[src/rtl/eoc_status_pkg.sv]
// Shared register map, exit codes and watchdog state type for the EOC status block.
package eoc_status_pkg;

    localparam logic [4:0] STATUS_OFS    = 5'h00;
    localparam logic [4:0] CTRL_OFS      = 5'h04;
    localparam logic [4:0] WDT_LIMIT_OFS = 5'h08;
    localparam logic [4:0] WDT_COUNT_OFS = 5'h0C;
    localparam logic [4:0] SCRATCH_OFS   = 5'h10;

    localparam logic [30:0] EXIT_TIMEOUT = 31'h7FFF_FFFF;

    localparam int CTRL_WDT_EN_BIT = 0;
    localparam int CTRL_CLEAR_BIT  = 1;

    typedef enum logic [1:0] {IDLE, COUNT, EXPIRED} wdt_state_e;

endpackage

[src/rtl/eoc_wdt_counter.sv]
// Watchdog FSM with saturating counter; expire_o flags that the coming edge times out.
module eoc_wdt_counter
    import eoc_status_pkg::*;
#(
    parameter int WDT_W = 32
) (
    input  logic             clk,
    input  logic             reset,
    input  logic             en_i,
    input  logic             done_i,
    input  logic             sw_done_i,
    input  logic             kick_i,
    input  logic             clear_i,
    input  logic [WDT_W-1:0] limit_i,
    output logic [WDT_W-1:0] count_o,
    output logic             expire_o
);

    localparam logic [WDT_W-1:0] ONE = WDT_W'(1);

    wdt_state_e       state_q, state_d;
    logic [WDT_W-1:0] count_q, count_d, count_inc;
    logic             hit;

    always_comb begin
        count_inc = (&count_q) ? count_q : count_q + ONE;
        hit       = (limit_i == '0) || (count_q == limit_i - ONE);
        state_d   = state_q;
        count_d   = count_q;
        expire_o  = 1'b0;
        if (clear_i) begin
            state_d = IDLE;
            count_d = '0;
        end else begin
            if (kick_i) count_d = '0;
            case (state_q)
                IDLE: if (en_i && !done_i && !sw_done_i) state_d = COUNT;
                COUNT: begin
                    // Stopping takes precedence over expiry; a kick restarts the count.
                    if (!en_i || done_i || sw_done_i) begin
                        state_d = IDLE;
                    end else if (!kick_i) begin
                        count_d = count_inc;
                        if (hit) begin
                            state_d  = EXPIRED;
                            expire_o = 1'b1;
                        end
                    end
                end
                default: ;
            endcase
        end
    end

    always_ff @(posedge clk or negedge reset) begin
        if (!reset) begin
            state_q <= IDLE;
            count_q <= '0;
        end else begin
            state_q <= state_d;
            count_q <= count_d;
        end
    end

    assign count_o = count_q;

endmodule

[src/rtl/eoc_status_unit.sv]
// APB3 end-of-computation status register block polled by the debug host.
// Define EOC_WDT_EN to include the watchdog that forces a timeout exit code.
module eoc_status_unit
    import eoc_status_pkg::*;
#(
    parameter int               ADDR_W        = 12,
    parameter int               WDT_W         = 32,
    parameter logic [WDT_W-1:0] WDT_LIMIT_RST = 32'h00FF_FFFF
) (
    input  logic              clk,
    input  logic              reset,
    input  logic [ADDR_W-1:0] paddr,
    input  logic              psel,
    input  logic              penable,
    input  logic              pwrite,
    input  logic [31:0]       pwdata,
    output logic [31:0]       prdata,
    output logic              pready,
    output logic              pslverr,
    output logic              eoc_o,
    output logic              eoc_pulse_o
);

    logic        access, wr, clear, status_wr, sw_done, expire;
    logic [4:0]  ofs;
    logic [31:0] status_q, status_d, scratch_q, scratch_d;
    logic        eoc_pulse_q, eoc_pulse_d;
    logic        wdt_en_rd;
    logic [31:0] wdt_limit_rd, wdt_count_rd;
    logic        unused_ok;

    assign access    = psel & penable;
    assign wr        = access & pwrite;
    assign ofs       = {paddr[4:2], 2'b00};
    assign clear     = wr && (ofs == CTRL_OFS) && pwdata[CTRL_CLEAR_BIT];
    // STATUS is sticky once done is set; only a clear reopens it.
    assign status_wr = wr && (ofs == STATUS_OFS) && !status_q[31];
    assign sw_done   = status_wr && pwdata[31];

`ifdef EOC_WDT_EN
    logic             wdt_en_q, wdt_en_d;
    logic [WDT_W-1:0] limit_q, limit_d, wdt_count;
    logic             kick;

    assign kick = wr && (ofs == WDT_COUNT_OFS);

    always_comb begin
        wdt_en_d = wdt_en_q;
        limit_d  = limit_q;
        if (wr && ofs == CTRL_OFS)      wdt_en_d = pwdata[CTRL_WDT_EN_BIT];
        if (wr && ofs == WDT_LIMIT_OFS) limit_d  = pwdata[WDT_W-1:0];
    end

    always_ff @(posedge clk or negedge reset) begin
        if (!reset) begin
            wdt_en_q <= 1'b0;
            limit_q  <= WDT_LIMIT_RST;
        end else begin
            wdt_en_q <= wdt_en_d;
            limit_q  <= limit_d;
        end
    end

    eoc_wdt_counter #(.WDT_W(WDT_W)) u_wdt (
        .clk       (clk),
        .reset     (reset),
        .en_i      (wdt_en_q),
        .done_i    (status_q[31]),
        .sw_done_i (sw_done),
        .kick_i    (kick),
        .clear_i   (clear),
        .limit_i   (limit_q),
        .count_o   (wdt_count),
        .expire_o  (expire)
    );

    assign wdt_en_rd    = wdt_en_q;
    assign wdt_limit_rd = 32'(limit_q);
    assign wdt_count_rd = 32'(wdt_count);
    assign unused_ok    = ^{paddr[ADDR_W-1:5], paddr[1:0]};
`else
    assign expire       = 1'b0;
    assign wdt_en_rd    = 1'b0;
    assign wdt_limit_rd = '0;
    assign wdt_count_rd = '0;
    assign unused_ok    = ^{paddr[ADDR_W-1:5], paddr[1:0], WDT_LIMIT_RST};
`endif

    always_comb begin
        status_d  = status_q;
        scratch_d = scratch_q;
        // Clear beats software done, which beats timeout, which beats a code-only write.
        if (clear)          status_d = '0;
        else if (sw_done)   status_d = pwdata;
        else if (expire)    status_d = {1'b1, EXIT_TIMEOUT};
        else if (status_wr) status_d = pwdata;
        if (wr && ofs == SCRATCH_OFS) scratch_d = pwdata;
        eoc_pulse_d = status_d[31] & ~status_q[31];
    end

    always_ff @(posedge clk or negedge reset) begin
        if (!reset) begin
            status_q    <= '0;
            scratch_q   <= '0;
            eoc_pulse_q <= 1'b0;
        end else begin
            status_q    <= status_d;
            scratch_q   <= scratch_d;
            eoc_pulse_q <= eoc_pulse_d;
        end
    end

    always_comb begin
        prdata  = '0;
        pslverr = 1'b0;
        if (access) begin
            case (ofs)
                STATUS_OFS:    prdata = status_q;
                CTRL_OFS:      prdata = {31'b0, wdt_en_rd};
                WDT_LIMIT_OFS: prdata = wdt_limit_rd;
                WDT_COUNT_OFS: prdata = wdt_count_rd;
                SCRATCH_OFS:   prdata = scratch_q;
                default:       pslverr = 1'b1;
            endcase
        end
    end

    assign pready      = 1'b1;
    assign eoc_o       = status_q[31];
    assign eoc_pulse_o = eoc_pulse_q;

endmodule
[config.mk]
export PLATFORM = asap7
export DESIGN_NAME = eoc_status_unit
export DESIGN_NICKNAME = d
export VERILOG_FILES = /design/src/rtl/eoc_status_pkg.sv /design/src/rtl/eoc_wdt_counter.sv /design/src/rtl/eoc_status_unit.sv
export SDC_FILE = /design/constraint.sdc
export NUM_CORES = 1
export LEC_CHECK = 0
export BUFFER_PORTS_ARGS = -buffer_cell BUFx4_ASAP7_75t_R
export CELL_PAD_IN_SITES_DETAIL_PLACEMENT = 1
export CELL_PAD_IN_SITES_GLOBAL_PLACEMENT = 1
export CORE_ASPECT_RATIO = 1.25
export CORE_MARGIN = 1
export CORE_UTILIZATION = 40
export CORNER = BC
export DETAILED_ROUTE_END_ITERATION = 8
export PLACE_DENSITY_LB_ADDON = 0.1
export SETUP_SLACK_MARGIN = 20.0
export SLEW_MARGIN = 20
export SYNTH_ARGS = -nofsm -noshare
export SYNTH_HDL_FRONTEND = slang
export SYNTH_SLANG_ARGS = --single-unit
[constraint.sdc]
# times in ps, capacitances in fF
create_clock -name clk -period 143 [get_ports clk]
set_input_delay 28.6 -clock clk [delete_from_list [all_inputs] [get_ports clk]]
set_output_delay 28.6 -clock clk [all_outputs]
set_load 1 [all_outputs]
==> run summary <==
The flow ran to the end, but the final reports show violations. The checks that failed: negative setup slack. The clock-pin transition on the worst setup and hold timing paths is 16 ps. Sorting the synthesized cells by area gives the leading types as DFFASRHQNx1_ASAP7_75t_R 41%, AND3x1_ASAP7_75t_R 7.0%, AO211x2_ASAP7_75t_R 6.6%.

Setup violations remaining at the end of the flow were counted as 65. The final-report max-slew violation count came out at 0. The type of the tightest min-delay check is in2reg.

The pin count of the biggest net entering global routing came out at 26. Of the total synthesized cell area, the portion taken by full adders, half adders and majority gates is 0. The site row count came out at 50. The total area inside the core boundary comes to 147 sq um.

The proportion of synthesized flip-flops having asynchronous set or reset came out at 1.00. The post-synthesis area per instance is 0.134 sq um. During I/O placement, the number of pins put on the boundary was 85. The later-pin clock latency in the skew report came out at 45 ps.

The level count of the clock H-tree came out at 3. The placement-stage cell area came out at 74.8 sq um. In the finished design, the share of the clock period the worst path needs comes to 1.22. The count of TritonRoute iterations in the first routing pass is 3. The total wirelength of the detailed-routed design is 1670 microns. The gate count of the mapped netlist is 448. The number of nets in the finished design is 675. The area overhead of the layout relative to synthesis is 36.6%. The yosys synthesis warning count is 1. The sequential fraction of the synthesis area is 0.412. The worst hold path begins at pwdata[28].

The time the final worst path needs with I/O delays and setup came out at 174 ps. The total overflow left after global routing is 0. At the end of routability-driven placement, the weighted congestion stood at 0.531. The tree is rooted in a BUFx4_ASAP7_75t_R.

Across the VDD grid, the largest voltage drop is 7.53 mV. The parity-gate share of the synthesized area counting xor and xnor cells came out at 0. The power density normalized to cell area is 20900 nW/um^2. The tool flagged a number of max-cap violations equal to 0. The worst register-to-register path begins at status_q[31]. The remaining number of nets flagged by the antenna check after routing came out at 0. The average wire per standard cell is 2.29 microns.

Measured along the x axis, the die boundary spans 12.9 microns. The starting density of the core came out at 0.406. The floorplan die area came out at 203 sq um. Measured against its own limit, the worst slew margin works out to 0.837. The number of buffers inserted during clock tree synthesis is 9. Data on the critical path is required at its endpoint by 114 ps.

Derived from the worst setup path, the maximum achievable clock frequency is 5740 MHz. The final HPWL from detailed placement came out at 1100 microns. In this run, distinct cell masters in the synthesized netlist total 21. The combinational family with the most area after synthesis is simple AND/OR/NAND/NOR gates. The share of the synthesized area in compound gates (AO/OA/AOI/OAI) is 0.206.

The number of inserted filler cells in the final layout came out at 1051. The worst clock skew is 2.21 ps. The worst setup path is launched from a flip-flop.

The type of the worst setup path is reg2out. The sink count of the clock tree came out at 65. The data arrival time of the critical path is 146 ps. In the final layout, the share of cells above drive strength 1 is 0.403.

The die height is 15.7 microns. The global routing usage summed across all routing layers is 0.0996. The first global-routing pass estimated 2510 microns of wire. The final design area excluding fillers is 81.7 sq um. For the pin with the worst max-slew slack, the measured transition is 52.2 ps.

STA classifies the critical path endpoint as a primary output. TritonCTS built the clock tree. The number of I/O port buffers came out at 74. The simple-gate share of the synthesized area came out at 0.272.

In this run, synthesis produced a sequential element count of 65. The clock passes through at most 2 buffers. DFFASRHQNx1_ASAP7_75t_R takes more of the synthesized area than any other cell. The detailed router finished its first iteration with 120 violations. The source of the critical timing path is status_q[31]. The count of inserted antenna diode cells is 0. In the synthesized netlist the dominant register cell turns out to be DFFASRHQNx1_ASAP7_75t_R.

The netlist area before placement came out at 59.8 sq um. Setup repair after global routing could not meet its margin everywhere. In the routed design, unresolved DRC markers number 0. The worst setup slack after layout is -31.2 ps. The library cell with the highest instance count after synthesis is INVx1_ASAP7_75t_R. The final hold violation count was 0. Measured on the finished design, the core utilization comes to 0.555.

The via count of the first global-routing pass is 4852. Dividing the detail-routed via count by the number of cells gives 6.90. For flop-to-flop paths, the worst setup slack is -20 ps. The top cell type's share of synthesized area came out at 0.412.

In this run the static leakage power is 49.7 nW. The biggest fanout along the worst timing path came out at 2. Ranked by instance count, the synthesized netlist is headed by 68 x INVx1_ASAP7_75t_R, 65 x DFFASRHQNx1_ASAP7_75t_R, 48 x AND3x1_ASAP7_75t_R, 37 x BUFx2_ASAP7_75t_R. The detailed router placed 5023 vias in this run. The total power after layout is 1.71 mW.
[cell usage in the layout (no fill, tap or decap), drive strengths merged, types with 2 or more instances in the layout]
master,Yosys,layout
AND3,50,51
OR3,2,2
INV,68,68
AND5,17,17
AO211,17,17
AND2,32,32
OR2,2,2
BUF,46,160
OA21,33,33
AO21,32,32
TIEHI,1,66
AND4,33,33
NOR2,33,33
DFFASRHQN,65,65
AO221,14,14
[worst max-delay path, cell delays in order, from the launching register on]
cell                     delay [ps]
DFFASRHQNx1_ASAP7_75t_R          45
BUFx3_ASAP7_75t_R                17
NOR2x1_ASAP7_75t_R                9
OA21x2_ASAP7_75t_R               18
BUFx6f_ASAP7_75t_R               12
[layout make-up]
type                            count  area, sq um  area share
Tie cell                           66         2.89      0.0353
Tap cell                          100         2.92      0.0357
Multi-Input combinational cell    269         29.2       0.357
Sequential cell                    65         24.6       0.302
Inverter                           68         2.99      0.0366
Clock buffer                       13         1.52      0.0186
Timing Repair Buffer              147         17.6       0.216
[cell families (layout without fill, tap and decap cells)]
kind of cell / after synthesis / in the layout
and+or+nand+nor: 171 / 172
buffers and inverters: 114 / 228
AOI/OAI and AO/OA: 97 / 97
DFF: 65 / 65
other: 1 / 66
[path summary, 6_finish.rpt]
kind                                       to  depth (start not counted)
worst max-delay path               prdata[31]                          4
worst min register to register  scratch_q[29]                          2
max in group asynchronous       scratch_q[29]                          4
worst max register to register    status_q[7]                          5
min in group asynchronous         status_q[8]                          3
worst min-delay path            scratch_q[28]                          3
[registers in the layout, summed over array words and instances, names as in the netlist]
signal       count
scratch_q       32
status_q        32
eoc_pulse_o      1
[routing by layer]
metal  vias up  routed length, microns  global-route usage
M7           -                       0                   0
M6           0                       0                   0
M5           0                      53              0.0288
M4          49                     143              0.0242
M3         290                     873               0.217
M2        2846                     597               0.212
M1        1838                       -                   -
[where the power goes]
part	switching, mW	leakage [nW]	total (mW)	internal (mW)
combinational	0.259	40.8	0.539	0.280
clock	0.231	1.19	0.483	0.252
sequential	0.0280	7.75	0.684	0.656
[timing repair]
| item | CTS | global route |
|---|---|---|
| endpoints found under the setup margin | 67 | 67 |
| hold buffers | 4 | 0 |
| gates resized for setup | 91 | 6 |
| endpoints found under the hold margin | 21 | 0 |
| setup buffers | 14 | 10 |
| pin swaps | 30 | 8 |
| cloned | 6 | 1 |
[metrics by stage]
| step | setup TNS, ps | hold WS (ps) | cells | setup slack, ps |
|---|---|---|---|---|
| finish | -1485 | 8.37 | 728 | -31.2 |
| global route | -1759 | 6.11 | 728 | -36.8 |
| CTS | -1404 | 7.73 | 717 | -33.1 |
| detailed placement | -2086 | 35.4 | 680 | -33.2 |
| global placement | -2011 | 35.7 | 680 | -33.2 |
| floorplan | 0 | 11.7 | 513 | 7.14 |
Power figures use the tool's default switching activity.
